===== config.mk =====
export PLATFORM = asap7
export DESIGN_NAME = counter_arbiter
export DESIGN_NICKNAME = d
export VERILOG_FILES = /design/src/rtl/counter_arbiter.sv
export SDC_FILE = /design/constraint.sdc
export NUM_CORES = 1
export LEC_CHECK = 0
export BUFFER_PORTS_ARGS = -buffer_cell BUFx4_ASAP7_75t_R
export CAP_MARGIN = 10
export CORE_MARGIN = 1
export CORE_UTILIZATION = 40
export CORNER = WC
export CTS_CLUSTER_SIZE = 24
export DETAILED_ROUTE_END_ITERATION = 8
export GPL_ROUTABILITY_DRIVEN = 1
export HOLD_SLACK_MARGIN = 3.0
export SLEW_MARGIN = 10
export SYNTH_ARGS = -nofsm -noshare
export SYNTH_HDL_FRONTEND = slang
export SYNTH_SLANG_ARGS = --single-unit

===== constraint.sdc =====
# times in ps, capacitances in fF
create_clock -name clk -period 1130 [get_ports clk]
set_input_delay 113 -clock clk [delete_from_list [all_inputs] [get_ports clk]]
set_output_delay 113 -clock clk [all_outputs]
set_load 10 [all_outputs]

===== src/rtl/counter_arbiter.sv =====
// counter_arbiter: round-robin sharing of one adder among three step counters,
// with per-channel clear, global pause and sticky overflow flags.
module counter_arbiter #(
  parameter int WIDTH    = 8,
  parameter int STEP_W   = 4,
  parameter int SATURATE = 0
) (
  input  logic                  clk,
  input  logic                  reset,
  input  logic [2:0]            req,
  input  logic [3*STEP_W-1:0]   step,
  input  logic [2:0]            clr,
  input  logic                  pause,
  output logic [2:0]            ack,
  output logic [WIDTH-1:0]      count0,
  output logic [WIDTH-1:0]      count1,
  output logic [WIDTH-1:0]      count2,
  output logic [2:0]            ovf,
  output logic [1:0]            last_grant
);
  logic [WIDTH-1:0] cnt_q [3];
  logic [WIDTH-1:0] cnt_d [3];
  logic [WIDTH-1:0] sel;
  logic [2:0]       ack_q, ack_d, ovf_q, ovf_d, elig;
  logic [1:0]       lg_q, lg_d, p0, p1, g;
  logic             gnt;
  logic [STEP_W-1:0] stp;
  logic [WIDTH:0]   sum;
  always_comb begin
    elig  = req & ~ack_q & ~clr;
    p0    = lg_q == 2'd2 ? 2'd0 : lg_q + 2'd1;
    p1    = p0 == 2'd2 ? 2'd0 : p0 + 2'd1;
    g     = elig[p0] ? p0 : elig[p1] ? p1 : lg_q;
    gnt   = !pause && |elig;
    stp   = step[int'(g)*STEP_W +: STEP_W];
    sel   = g == 2'd0 ? cnt_q[0] : g == 2'd1 ? cnt_q[1] : cnt_q[2];
    sum   = {1'b0, sel} + {{(WIDTH+1-STEP_W){1'b0}}, stp};
    ack_d = gnt ? 3'b001 << g : 3'b000;
    lg_d  = gnt ? g : lg_q;
    ovf_d = (ovf_q & ~clr) | (sum[WIDTH] ? ack_d : 3'b000);
    for (int i = 0; i < 3; i++)
      cnt_d[i] = clr[i] ? '0 : !ack_d[i] ? cnt_q[i] :
                 (sum[WIDTH] && SATURATE != 0) ? '1 : sum[WIDTH-1:0];
  end
  always_ff @(posedge clk) begin
    if (reset) begin
      cnt_q <= '{default: '0};
      ack_q <= '0;
      ovf_q <= '0;
      lg_q  <= 2'd2;
    end else begin
      cnt_q <= cnt_d;
      ack_q <= ack_d;
      ovf_q <= ovf_d;
      lg_q  <= lg_d;
    end
  end
  assign ack        = ack_q;
  assign ovf        = ovf_q;
  assign last_grant = lg_q;
  assign count0     = cnt_q[0];
  assign count1     = cnt_q[1];
  assign count2     = cnt_q[2];
endmodule


======== Word level (Yosys, flattened, before mapping) ========
Index checks and enable logic that the tools add are counted.
operators by class
  $add $sub $neg .......................... 3
  order comparisons ....................... 2
  equal/unequal tests ..................... 3
  shift-type cells ........................ 2
  muxes and demuxes ....................... 12
  bitwise logic cells ..................... 6
  reduce and logical (&&, ||, !) cells .... 7
operators by type and width
  operator                                            number
  two-way mux 8 bit                                   2
  variable part select 12 x 5 -> 4 bit                1
  adder 8 x 4 -> 9 bit                                1
  bitwise AND 3 bit                                   3
  two-way mux 2 bit                                   4
  < comparator 2 x 3 -> 1 bit, second input constant  2
  two-way mux 3 bit                                   2
  NOT 3 bit                                           2
  OR reduction 2 bit                                  3
  adder 2 x 1 -> 2 bit, second input constant         2
  binary-select mux 1 bit (select 2 bit)              2
  == test 2 bit, second input constant                2
  OR 3 bit                                            1
  OR reduction 3 bit                                  1
  left shift 1 x 2 -> 3 bit, first input constant     1
  == test 2 x 1 -> 1 bit, second input constant       1
  zero test 2 bit                                     1
  two-way mux 1 bit                                   2
  logical AND 1 bit                                   1
  zero test 1 bit                                     1
storage, ports and cells
  register bits after elaboration ......... 32
  input bits .............................. 21
  output and inout port bits .............. 32
  word-level logic and storage cells ...... 41

======== Depth between registers and ports, before layout ========
Gate-level depths: netlist of run 1.
  depth after elaboration ................. 14
  gate-level depth with buffers ........... 16
  gate-level depth less buffers ........... 13

======== Worst setup path before layout of run 1 ========
OpenSTA, ideal clock, no wires.
  kind .................................... register to register
  from .................................... register ack_q[2] (netlist: ack[2])
  to ...................................... register cnt_q (netlist bit count2[4])
  library setup time ...................... 7.9 ps
  arrival time ............................ 776.3 ps
  data required time ...................... 1122.1 ps
  path slack .............................. 345.8 ps
  stages on the path, launching flop included .. 16
  buffers on the path ..................... 2
  period minus slack after synthesis ...... 784.2 ps
  cells stage by stage .................... DFFHQNx1 -> INVx1 -> OR3x1 -> OR3x1 -> BUFx2 -> AND2x2 -> OA211x2 -> AOI21x1 -> NOR2x1 -> FAx1 -> INVx1 -> MAJx2 -> AOI21x1 -> XNOR2x2 -> OA211x2 -> BUFx6f
on the way
  longest elaborated chain between the ends .. 11
  elaborated cells on any way between the ends .. 19
  those cells by class .................... add/sub: 1; eq/ne: 1; shift: 2; mux: 9; bitwise: 3; reduce/logical: 3
ends and longest elaborated chain
  element                                                                       RTL line  source
  start: declaration                                                            24        logic [2:0] ack_q, ack_d, ovf_q, ovf_d, elig;
  start signal: assignment                                                      53        ack_q <= ack_d;
  NOT 3 bit *                                                                   30        elig = req & ~ack_q & ~clr;
  bitwise AND 3 bit * (2 in a row)                                              30
  parallel branches: the longest is 8 deep, another holds adder 8 x 4 -> 9 bit  n/a
  end signal: assignment                                                        52        cnt_q <= cnt_d;
  end: declaration                                                              21        logic [WIDTH-1:0] cnt_q [3];
Mark *: on every way between the ends. The select of a mux whose other input is x is not followed.
A chain may end at the register's enable or synchronous reset.

======== Worst setup path after layout of run 1 ========
  from .................................... register lg_q[1] (netlist: last_grant[1])
  to ...................................... register cnt_q (netlist bit count1[4])
on the way
  longest elaborated chain between the ends .. 12
  elaborated cells on any way between the ends .. 20
  those cells by class .................... add/sub: 3; eq/ne: 3; shift: 2; mux: 11; reduce/logical: 1
ends and longest elaborated chain
  element                                                                       RTL line  source
  start: declaration                                                            25        logic [1:0] lg_q, lg_d, p0, p1, g;
  start signal: assignment                                                      55        lg_q <= lg_d;
  adder 2 x 1 -> 2 bit or == test 2 bit (tied branches)                         31        p0 = lg_q == 2'd2 ? 2'd0 : lg_q + 2'd1;
  two-way mux 2 bit                                                             31
  adder 2 x 1 -> 2 bit or == test 2 bit (tied branches)                         32        p1 = p0 == 2'd2 ? 2'd0 : p0 + 2'd1;
  two-way mux 2 bit                                                             32
  binary-select mux 1 bit (select 2 bit)                                        33        g = elig[p0] ? p0 : elig[p1] ? p1 : lg_q;
  two-way mux 1 bit (not written as such)                                       33
  two-way mux 2 bit                                                             33
  two-way mux 2 bit *                                                           33
  parallel branches: the longest is 4 deep, another holds adder 8 x 4 -> 9 bit  n/a
Marks and branches as above.

==> impl_summary.log, run 1 <==
INFO  metric worst-path-buf-inv = 2
INFO  metric cts_max_level = 2
INFO  metric finalCriticalPeriod = roughly 800 ps
INFO  metric critical_path_at = just under 900 ps
INFO  metric critical_path.endpoint_type = flop
INFO  metric cts_tree = done
INFO  metric detail_route.vias_per_cell = around 7.0
INFO  metric final_net_count = approximately 350
INFO  metric placedInstanceArea = approximately 38 µm²
INFO  metric synthesis.instances = 298
INFO  metric initial_utilization = 41.3%
INFO  metric detailedPlacementHpwl = approximately 610 µm
INFO  metric yosysTopAreaCell = DFFHQNx1_ASAP7_75t_R
INFO  metric layout.area.seq = 9.33 µm²
INFO  metric hold_buffers = 0
INFO  metric cts_post_setup_buffers_inserted = 0
INFO  metric final_layout_size_suffix_gt1_share = around two fifths
INFO  metric clock_tree.buffer_depth = 2
INFO  metric die_w = about 11 µm
INFO  metric routabilityCongestion = 0.559
INFO  metric dieHeight = approximately 11 µm
INFO  metric cts_inserted_buffers = 5
INFO  metric cts.sink_count = 32
INFO  metric grt_first_pass_wirelength = between 1 and 1.5 mm
INFO  metric fillerInstances = ~460
INFO  metric worst_hold_path_type = flop to flop
INFO  metric critical_path_startpoint_category = flop
INFO  metric max-cap-violations = 0
INFO  metric synthTopCellsByArea = DFFHQNx1_ASAP7_75t_R, OA211x2_ASAP7_75t_R, OR3x1_ASAP7_75t_R, INVx1_ASAP7_75t_R, BUFx2_ASAP7_75t_R
INFO  metric synthesis.area = roughly 34 µm²
INFO  metric num_vias = 2740
INFO  metric first_pass_iters = 3
INFO  metric slowest_stage = DFFHQNx1_ASAP7_75t_R
INFO  metric die_area = about 120 µm²
INFO  metric critical_path_class = flop to flop
INFO  metric finalSetupViolations = 0
INFO  metric power_density = 1730 nW/µm²
INFO  metric cts_root_buf = BUFx2_ASAP7_75t_R
INFO  metric design.portCount = 53
INFO  metric grt_pass1_vias = ~2400
INFO  metric multiInputGateArea = between 15 and 20 µm²
INFO  metric synth.avg_cell_area = between 0.1 and 0.15 µm²
INFO  metric hold_violations = 0
INFO  metric timing.critical_path.cells = INVx4 -> AND4x2 -> NOR2x1 -> AO21x1 -> OA211x2 -> AOI21x1 -> NOR2x1 -> FAx1 -> INVx1 -> MAJx2 -> AOI21x1 -> XNOR2x2 -> OA211x2
INFO  metric cpPeakStageDelay = approximately 140 ps
INFO  metric drt_iter0_drc = between 70 and 80
INFO  metric hold_slack = 77.1 ps
INFO  metric yosys.cell_types.count = 39
INFO  metric asyncSetResetFlopFracSynth = 0%
INFO  metric max-slew-margin-rel = 32.6%
INFO  metric netlist.area_leader.share = 27.8%
INFO  metric maxClockFrequency = ~1300 MHz
INFO  metric total_neg_setup_slack = 0 ps
INFO  metric yosysWarningCount = 1
INFO  metric final_cell_area = just under 40 µm²
INFO  metric routedWlPerCell = about 2.1 µm
INFO  metric cts_resized = 0
INFO  metric top_count_cell_post_synth = INVx1_ASAP7_75t_R
INFO  metric worst_setup_hold_path_clk_slew = 48 ps
INFO  metric floorplan.core_area = roughly 80 µm²
INFO  metric synth_top_flop_cell = DFFHQNx1_ASAP7_75t_R
INFO  metric ir_drop = 477 µV
INFO  metric p_leak = between 500 and 600 nW
INFO  metric synth_common_cells = INVx1_ASAP7_75t_R, DFFHQNx1_ASAP7_75t_R, OA211x2_ASAP7_75t_R
INFO  metric synth_fp_nets = 321
INFO  metric rsz0062_at_grt = false
INFO  metric drt.antenna.violating_nets = 0
INFO  metric critPathMaxFanout = 11
INFO  metric io_buffers = 52
INFO  metric insertedDiodeCount = 0
INFO  metric route.final.wire_length = between 800 and 900 µm
INFO  metric overflow = 0
INFO  metric cp.required = 1201 ps
INFO  metric worstMarginPinSlew = roughly 220 ps
INFO  metric status = finished clean
INFO  metric final-max-slew-violation-count = 0
INFO  metric final.setup_skew = about 9.2 ps
INFO  metric row_count = 33
INFO  metric clock_latency = 77 ps
INFO  metric path_delay_family = compound AO/OA/AOI/OAI gates
INFO  metric global_route_total_usage_across_every_layer = between 7 and 8%
INFO  metric share_of_the_yosys_chip_area_belonging_to_registers = 27.8%
INFO  metric grt_max_degree = 19
INFO  metric finalCritPeriodShare = 70.6%
INFO  metric route.detailed.drc = 0
INFO  metric area_growth_syn_to_layout = 15.3%
INFO  metric ys_seq_elements = 32
power by group:
part	internal (mW)	leakage (nW)	switching, mW
Combinational	0.0102	452	0.0134
Sequential	0.0272	82.0	0.000634
Clock	0.00611	8.49	0.00895
Total	0.0436	543	0.0230
through the flow:
stage / setup WS [ps] / util, % / instances / power, mW
after floorplan: 346 / - / 298 / 0.0493
after global placement: 339 / 46.8 / 383 / 0.0531
after detailed placement: 335 / 46.8 / 383 / 0.0530
after CTS: 340 / 47.6 / 391 / 0.0673
after global routing: 311 / 47.6 / 391 / 0.0690
final: 332 / 47.6 / 391 / 0.0671
sequential cells by signal, summed over array words and instances, names as in the netlist:
name,cells
last_grant,2
ack,3
ovf,3
count1,8
count0,8
count2,8
layout make-up:
cell class	instances	share of cell area [%]
clock buffers	8	1.62
inverters	48	5.54
multi-input cells	185	50.0
flip-flops and latches	32	24.1
well taps	66	4.97
repair buffers	52	13.7
placed cells by master, fill, tap and decap left out, types with 3 or more instances in the layout:
cell type	netlist	layout
OAI21x1_ASAP7_75t_R	3	3
BUFx2_ASAP7_75t_R	26	7
AND3x1_ASAP7_75t_R	17	17
AO22x1_ASAP7_75t_R	5	5
XNOR2x2_ASAP7_75t_R	3	3
INVx1_ASAP7_75t_R	47	47
BUFx4_ASAP7_75t_R	0	52
AO21x1_ASAP7_75t_R	14	14
NAND2x1_ASAP7_75t_R	21	21
AND4x1_ASAP7_75t_R	6	6
DFFHQNx1_ASAP7_75t_R	32	32
AO32x1_ASAP7_75t_R	3	3
AND2x2_ASAP7_75t_R	6	6
OR4x1_ASAP7_75t_R	3	3
NOR2x1_ASAP7_75t_R	14	14
OR2x2_ASAP7_75t_R	9	9
OA211x2_ASAP7_75t_R	28	28
OA21x2_ASAP7_75t_R	4	4
OR3x1_ASAP7_75t_R	25	25
cell families (layout without fill, tap and decap cells):
group	Yosys count	after routing	synth area share [%]
and+or+nand+nor	108	108	29.7
buffers and inverters	81	108	14.5
AOI/OAI and AO/OA	70	70	24.5
DFF	32	32	27.8
xor gates and xnor gates	4	4	1.91
adders and majority gates	3	3	1.61
per-layer routing:
metal / share of wire, % / wire length [µm] / global-route usage [%]
M3: 44 / 356 / 14.1
M5: 3.1 / 25 / 2.14
M7: 0 / 0 / 0
M2: 43 / 348 / 19.8
M6: 0 / 0 / 0
M4: 9.9 / 80 / 2.42
worst paths after layout:
check | from | to | slack (ps) | depth (start not counted)
worst max-delay path | last_grant[1] | count1[4] | 332 | 13
worst min-delay path | ovf[1] | ovf[1] | 77 | 1
worst min register to register | ovf[1] | ovf[1] | 77 | 1
worst max register to register | last_grant[1] | count1[4] | 332 | 13
Power figures use the tool's default switching activity.
==> inputs of run 2 (changes only) <==
==> constraint.sdc (replaced) <==
# times in ps, capacitances in fF
create_clock -name clk -period 757 [get_ports clk]
set_input_delay 75.7 -clock clk [delete_from_list [all_inputs] [get_ports clk]]
set_output_delay 75.7 -clock clk [all_outputs]
set_load 10 [all_outputs]
==> impl_summary.log, run 2 (synthesis gave the netlist of run 1 again) <==
INFO  metric max-cap-violations = 0
INFO  metric grt_first_pass_wirelength = 1.26 mm
INFO  metric hold_violations = 0
INFO  metric routabilityCongestion = 0.556
INFO  metric mostFrequentLayoutCell = BUFx4_ASAP7_75t_R
INFO  metric maxClockFrequency = between 1000 and 1500 MHz
INFO  metric insertedDiodeCount = 0
INFO  metric net_switching_power_of_the_design = roughly 0.034 mW
INFO  metric cts_post_setup_buffers_inserted = 0
INFO  metric max-slew-margin-rel = 62.8%
INFO  metric finalSetupViolations = 0
INFO  metric power.share.combinational = roughly 37%
INFO  metric final-max-slew-violation-count = 0
INFO  metric p_leak = approximately 560 nW
INFO  metric share_clk_of_total_power = a little over a fifth
INFO  metric detailedPlacementHpwl = 641 µm
INFO  metric power.share.switching = between 30% and 40%
INFO  metric area_growth_syn_to_layout = 17.3%
INFO  metric clock_latency = 76 ps
INFO  metric routedWlPerCell = ~2 µm
INFO  metric final_core_area_utilization = between 40% and 50%
INFO  metric finalCritPeriodShare = about 96%
INFO  metric floorplan.core_area = roughly 81 µm²
INFO  metric design.portCount = 53
INFO  metric dieHeight = about 11 µm
INFO  metric clock_tree.buffer_depth = 2
INFO  metric drt.antenna.violating_nets = 0
INFO  metric detail_route.vias_per_cell = between 6 and 7
INFO  metric ir_drop = a little under 700 µV
INFO  metric final_net_count = between 300 and 400
INFO  metric cts_inserted_buffers = 5
INFO  metric finalCriticalPeriod = just over 700 ps
INFO  metric worst_hold_path_type = input pin to flop
INFO  metric overflow = 0
INFO  metric cpPeakStageDelay = around 100 ps
INFO  metric worstMarginPinSlew = between 100 and 150 ps
INFO  metric cp.required = 830 ps
INFO  metric drt_iter0_drc = between 60 and 70
INFO  metric global_route_total_usage_across_every_layer = a little over 8%
INFO  metric slowest_stage = DFFHQNx1_ASAP7_75t_R
INFO  metric cellInternalPower = about 0.066 mW
INFO  metric final_layout_size_suffix_gt1_share = between 40% and 50%
INFO  metric route.final.wire_length = a little over 800 µm
INFO  metric critical_path_at = 797 ps
INFO  metric p_seq_share = 41.4%
INFO  metric worst_setup_hold_path_clk_slew = between 40 and 50 ps
INFO  metric die_area = about 120 µm²
INFO  metric grt_pass1_vias = around 2500
INFO  metric die_w = 11.2 µm
INFO  metric status = finished clean
INFO  metric final.setup_skew = approximately 6.7 ps
INFO  metric critPathMaxFanout = 8
INFO  metric critical_path.endpoint_type = flop
INFO  metric rsz0062_at_grt = false
INFO  metric cts_max_level = 2
INFO  metric r2r_slack = between 30 and 40 ps
INFO  metric route.detailed.drc = 0
INFO  metric total_neg_setup_slack = 0 ps
INFO  metric cts.sink_count = 32
INFO  metric critical_path_startpoint_category = flop
INFO  metric multiInputGateArea = roughly 19 µm²
INFO  metric cts_tree = done
INFO  metric num_vias = ~2800
INFO  metric mostFrequentLayoutCells = BUFx4_ASAP7_75t_R, INVx1_ASAP7_75t_R, DFFHQNx1_ASAP7_75t_R
INFO  metric row_count = 33
INFO  metric io_buffers = 52
INFO  metric grt_max_degree = 19
INFO  metric timing.critical_path.cells = INVx2 -> OR3x1 -> OR3x2 -> AND2x2 -> OA211x2 -> AOI21x1 -> NOR2x1 -> FAx1 -> INVx1 -> MAJx2 -> AOI21x1 -> XNOR2x2 -> OA211x2
INFO  metric fillerInstances = 470
INFO  metric critical_path_class = flop to flop
INFO  metric cts_root_buf = BUFx2_ASAP7_75t_R
INFO  metric initial_utilization = between 40% and 50%
INFO  metric power_density = between 2000 and 3000 nW/µm²
INFO  metric first_pass_iters = 4
INFO  metric layout.area.seq = 9.33 µm²
==> run 2: cell count changes in the layout (fill, tap and decap cells not counted), sizes merged <==
cell and change:
BUF +8
==> run 2: worst paths after layout <==
path / from / end / cells after the start
hold reg to reg: ovf[1] / ovf[1] / 1
setup reg to reg: ack[2] / count1[4] / 13
hold / removal: clr[0] / ovf[0] / 3
setup / recovery: ack[2] / count1[4] / 13
==> run 2: worst max-delay path, delay by kind of cell (launching register included) <==
family	cells	cell delay (ps)
adder cells (fa/ha/maj)	2	107
flip-flops	1	101
AO/OA/AOI/OAI	4	186
AND/OR/NAND/NOR	4	208
XOR/XNOR	1	74
buffers and inverters	2	44
==> run 2: layout make-up <==
type                    count  share of cell area (%)
clock buffers               7                    1.52
inverters                  48                    5.48
multi-input cells         185                    49.2
flip-flops and latches     32                    23.7
well taps                  66                    4.89
repair buffers             61                    15.2
==> run 2: layer usage <==
metal | global-route usage (%) | wire (µm) | share of wire (%) | vias to the layer above
M1 | - | - | - | 1071
M2 | 19.5 | 347 | 43 | 1470
M3 | 15.0 | 364 | 45 | 194
M4 | 2.68 | 79 | 9.7 | 36
M5 | 2.14 | 24 | 2.9 | 0
M6 | 0 | 0 | 0 | 0
M7 | 0 | 0 | 0 | -
==> run 2: metrics by stage <==
step           cell area [µm²]  power [mW]  std cells  hold slack (ps)  setup WS, ps
6_report                  39.4       0.100        399             46.2          32.7
5_1_grt                   39.4       0.103        399             43.4          12.9
4_1_cts                   39.3       0.100        399             46.2          23.9
3_5_place_dp              38.7      0.0798        392             77.3          16.9
3_3_place_gp              38.7      0.0798        392             76.9          22.5
2_1_floorplan             33.6      0.0734        298             74.3          1.27
==> run 2: power by group through the flow <==
stage | combinational [mW] | clock (mW) | sequential [mW]
after floorplan | 0.0304 | 0 | 0.0431
after global placement | 0.0365 | 0 | 0.0432
after detailed placement | 0.0366 | 0 | 0.0432
after CTS | 0.0367 | 0.0222 | 0.0415
after global routing | 0.0383 | 0.0233 | 0.0416
final | 0.0368 | 0.0219 | 0.0415
==> run 2: repair_timing <==
item / CTS / global route
endpoints found under the hold margin: 0 / 0
gates resized for setup: 0 / 1
endpoints found under the setup margin: 0 / 3
hold buffers: 0 / 0
==> inputs of run 3 (changes only) <==
--- a/config.mk
+++ b/config.mk
@@ -5,6 +5,7 @@
 export SDC_FILE = /design/constraint.sdc
 export NUM_CORES = 1
 export LEC_CHECK = 0
+export ABC_AREA = 1
 export BUFFER_PORTS_ARGS = -buffer_cell BUFx4_ASAP7_75t_R
 export CAP_MARGIN = 10
 export CORE_MARGIN = 1
@@ -14,6 +15,7 @@
 export DETAILED_ROUTE_END_ITERATION = 8
 export GPL_ROUTABILITY_DRIVEN = 1
 export HOLD_SLACK_MARGIN = 3.0
+export RECOVER_POWER = 25
 export SLEW_MARGIN = 10
 export SYNTH_ARGS = -nofsm -noshare
 export SYNTH_HDL_FRONTEND = slang
==> impl_summary.log, run 3 <==
INFO  metric yosys.cell_types.count = 24
INFO  metric yosysWarningCount = 1
INFO  metric finalSetupViolations = 0
INFO  metric die_area = ~110 µm²
INFO  metric worstRegToRegCells = 17
INFO  metric grt_pass1_vias = around 2300
INFO  metric max-cap-violations = 0
INFO  metric route.final.wire_length = approximately 670 µm
INFO  metric r2r_slack = roughly 39 ps
INFO  metric netlist.area_leader.share = between 30% and 40%
INFO  metric insertedDiodeCount = 0
INFO  metric final-max-slew-violation-count = 0
INFO  metric timing.rr.start = last_grant[1]
INFO  metric power_density = between 2000 and 3000 nW/µm²
INFO  metric final_cell_area = 38.5 µm²
INFO  metric drt_iter0_drc = 12
INFO  metric yosysTopAreaCell = DFFHQNx1_ASAP7_75t_R
INFO  metric synth_compound_gate_area_share = 33.3%
INFO  metric worst_setup_hold_path_clk_slew = ~44 ps
INFO  metric area_growth_syn_to_layout = 29.6%
INFO  metric final_net_count = ~360
INFO  metric final_core_area_utilization = 53.5%
INFO  metric dieHeight = between 10 and 15 µm
INFO  metric critical_path_startpoint_category = flop
INFO  metric cts.sink_count = 32
INFO  metric grt_max_degree = 11
INFO  metric routedWlPerCell = around 1.7 µm
INFO  metric clock_tree.buffer_depth = 2
INFO  metric row_count = 31
INFO  metric first_pass_iters = 2
INFO  metric rsz0062_at_grt = false
INFO  metric status = finished clean
INFO  metric p_leak = 508 nW
INFO  metric total_neg_setup_slack = 0 ps
INFO  metric detailedPlacementHpwl = approximately 540 µm
INFO  metric min_delay_worst_endpoint = ack[0]
INFO  metric placed_cells_incl_taps = 382
INFO  metric placedInstanceArea = 37.6 µm²
INFO  metric num_vias = roughly 2400
INFO  metric routabilityCongestion = 0.520
INFO  metric whs_path_depth = 3
INFO  metric final_layout_size_suffix_gt1_share = a little under a third
INFO  metric worstMarginPinSlew = 159 ps
INFO  metric maxClockFrequency = about 1400 MHz
INFO  metric critical_path_class = flop to flop
INFO  metric critPathMaxFanout = 6
INFO  metric synth-adder-area-share = between 1 and 1.5%
INFO  metric clock_latency = approximately 75 ps
INFO  metric synth-simple-area-share = between 20% and 30%
INFO  metric hold_violations = 0
INFO  metric regToRegEndpoint = count1[7]
INFO  metric max-slew-margin-rel = 50.4%
INFO  metric cts_root_buf = BUFx2_ASAP7_75t_R
INFO  metric share_of_the_yosys_chip_area_belonging_to_registers = 31.4%
INFO  metric hold_path.startpoint = reset
INFO  metric finalCritPeriodShare = between 90% and 100%
INFO  metric hold_buffers = 0
INFO  metric cts_max_level = 2
INFO  metric dp_slack = -2.21 ps
INFO  metric final.setup_skew = around 7 ps
INFO  metric synth_fp_nets = approximately 280
INFO  metric drt.antenna.violating_nets = 0
INFO  metric critical_path.endpoint_type = flop
INFO  metric die_w = 10.6 µm
INFO  metric detail_route.vias_per_cell = approximately 6
INFO  metric worst_hold_path_type = input pin to flop
INFO  metric top_count_cell_post_synth = INVx1_ASAP7_75t_R
INFO  metric synth_comb_area_leader = compound AO/OA/AOI/OAI gates
INFO  metric grt_first_pass_wirelength = between 1 and 1.5 mm
INFO  metric fin_cells = roughly 400
INFO  metric floorplan.core_area = about 72 µm²
INFO  metric synthesis.area = 29.7 µm²
INFO  metric final_critical_path_setup_slack = between 30 and 40 ps
INFO  metric route.detailed.drc = 0
INFO  metric synth_common_cells = INVx1_ASAP7_75t_R, DFFHQNx1_ASAP7_75t_R, AOI21x1_ASAP7_75t_R
INFO  metric synth.avg_cell_area = ~0.12 µm²
INFO  metric synthesis.instances = 258
INFO  metric asyncSetResetFlopFracSynth = 0%
INFO  metric fillerInstances = about 450
INFO  metric ys_seq_elements = 32
INFO  metric cts_tree = done
INFO  metric ir_drop = 698 µV
INFO  metric design.portCount = 53
INFO  metric yosys.area_share.xor_xnor = roughly 2.2%
INFO  metric mostFrequentLayoutCells = INVx1_ASAP7_75t_R, BUFx4_ASAP7_75t_R, BUFx2_ASAP7_75t_R
INFO  metric cts_inserted_buffers = 5
INFO  metric synthTopCellsByArea = DFFHQNx1_ASAP7_75t_R, AOI21x1_ASAP7_75t_R, INVx1_ASAP7_75t_R, AO21x1_ASAP7_75t_R, NOR2x1_ASAP7_75t_R
INFO  metric critical_path_at = roughly 770 ps
INFO  metric mostFrequentLayoutCell = INVx1_ASAP7_75t_R
INFO  metric overflow = 0
INFO  metric initial_utilization = 41.3%
INFO  metric cp.required = 808 ps
INFO  metric io_buffers = 52
INFO  metric global_route_total_usage_across_every_layer = approximately 7.8%
INFO  metric finalCriticalPeriod = around 720 ps
INFO  metric synth_top_flop_cell = DFFHQNx1_ASAP7_75t_R
## run 3: cell count changes after synthesis, sizes merged, moves of 9 or more
cell / before / now
AOI21: 2 / 28
AO21: 15 / 26
OA211: 28 / 0
AND3: 17 / 4
NOR2: 14 / 26
BUF: 33 / 1
OR3: 25 / 0
OR2: 9 / 0
OAI21: 3 / 14
INV: 48 / 63
## run 3: worst max-delay path by stage
stage,startpoint,to,slack [ps],cells past startpoint
final,last_grant[1],count1[7],39,17
after global routing,last_grant[1],count1[7],5,18
after CTS,last_grant[1],count1[7],11,17
after detailed placement,last_grant[1],count2[7],-2,17
after global placement,last_grant[1],count2[7],0.1,17
after floorplan,last_grant[1],count2[7],-19,18
## run 3: area by class of cell
cell class                 instances  area, µm²  area share (%)
clock buffer                       7      0.642            1.67
inverter                          63       2.84            7.39
multi-input combinational        162       17.5            45.6
sequential                        32       9.33            24.3
tap                               62       1.81            4.70
timing repair buffer              71       6.31            16.4
## run 3: kinds of logic after synthesis
| logic type | after synthesis |
|---|---|
| adder cells (fa/ha/maj) | 2 |
| AO/OA/AOI/OAI | 90 |
| AND/OR/NAND/NOR | 66 |
| flip-flops | 32 |
| buffers and inverters | 64 |
| XOR/XNOR | 4 |
## run 3: what timing repair did
item,CTS,global route
gates resized for setup,0,0
endpoints found under the setup margin,9,11
pin swaps,1,4
setup buffers,3,5
## run 3: critical path, cell delays in order, from the launching register on
cell and delay (ps):
DFFHQNx1_ASAP7_75t_R 116, NAND2x2_ASAP7_75t_R 51, OAI21x1_ASAP7_75t_R 30, INVx1_ASAP7_75t_R 20
NAND2x1_ASAP7_75t_R 17, OAI21x1_ASAP7_75t_R 48, NOR2x2_ASAP7_75t_R 43, AO221x1_ASAP7_75t_R 60
INVx1_ASAP7_75t_R 20, NOR2x1_ASAP7_75t_R 22, FAx1_ASAP7_75t_R 44, BUFx2_ASAP7_75t_R 50
AOI21x1_ASAP7_75t_R 20, OAI21x1_ASAP7_75t_R 38, INVx2_ASAP7_75t_R 32, NAND2x2_ASAP7_75t_R 36
NAND2x2_ASAP7_75t_R 25, AOI21x1_ASAP7_75t_R 19
## run 3: power breakdown
| part | internal [mW] | switching (mW) |
|---|---|---|
| sequential | 0.0411 | 0.00109 |
| clock | 0.0106 | 0.0128 |
| combinational | 0.0138 | 0.0236 |
| total | 0.0656 | 0.0374 |
## run 3: metrics by stage
step           total power [mW]  hold slack (ps)
3_5_place_dp             0.0806             77.3
2_1_floorplan            0.0711             74.4
4_1_cts                   0.103             56.9
6_report                  0.103             57.5
5_1_grt                   0.107             55.5
3_3_place_gp             0.0807             77.0
## run 3: layer usage
metal | wire length (µm) | GRT usage, % | vias up | share of wire (%)
M7 | 0 | 0 | - | 0
M6 | 0 | 0 | 0 | 0
M5 | 25 | 2.57 | 0 | 3.7
M4 | 44 | 2.32 | 34 | 6.6
M3 | 312 | 14.8 | 112 | 47
M2 | 286 | 18.3 | 1266 | 43
M1 | - | - | 970 | -
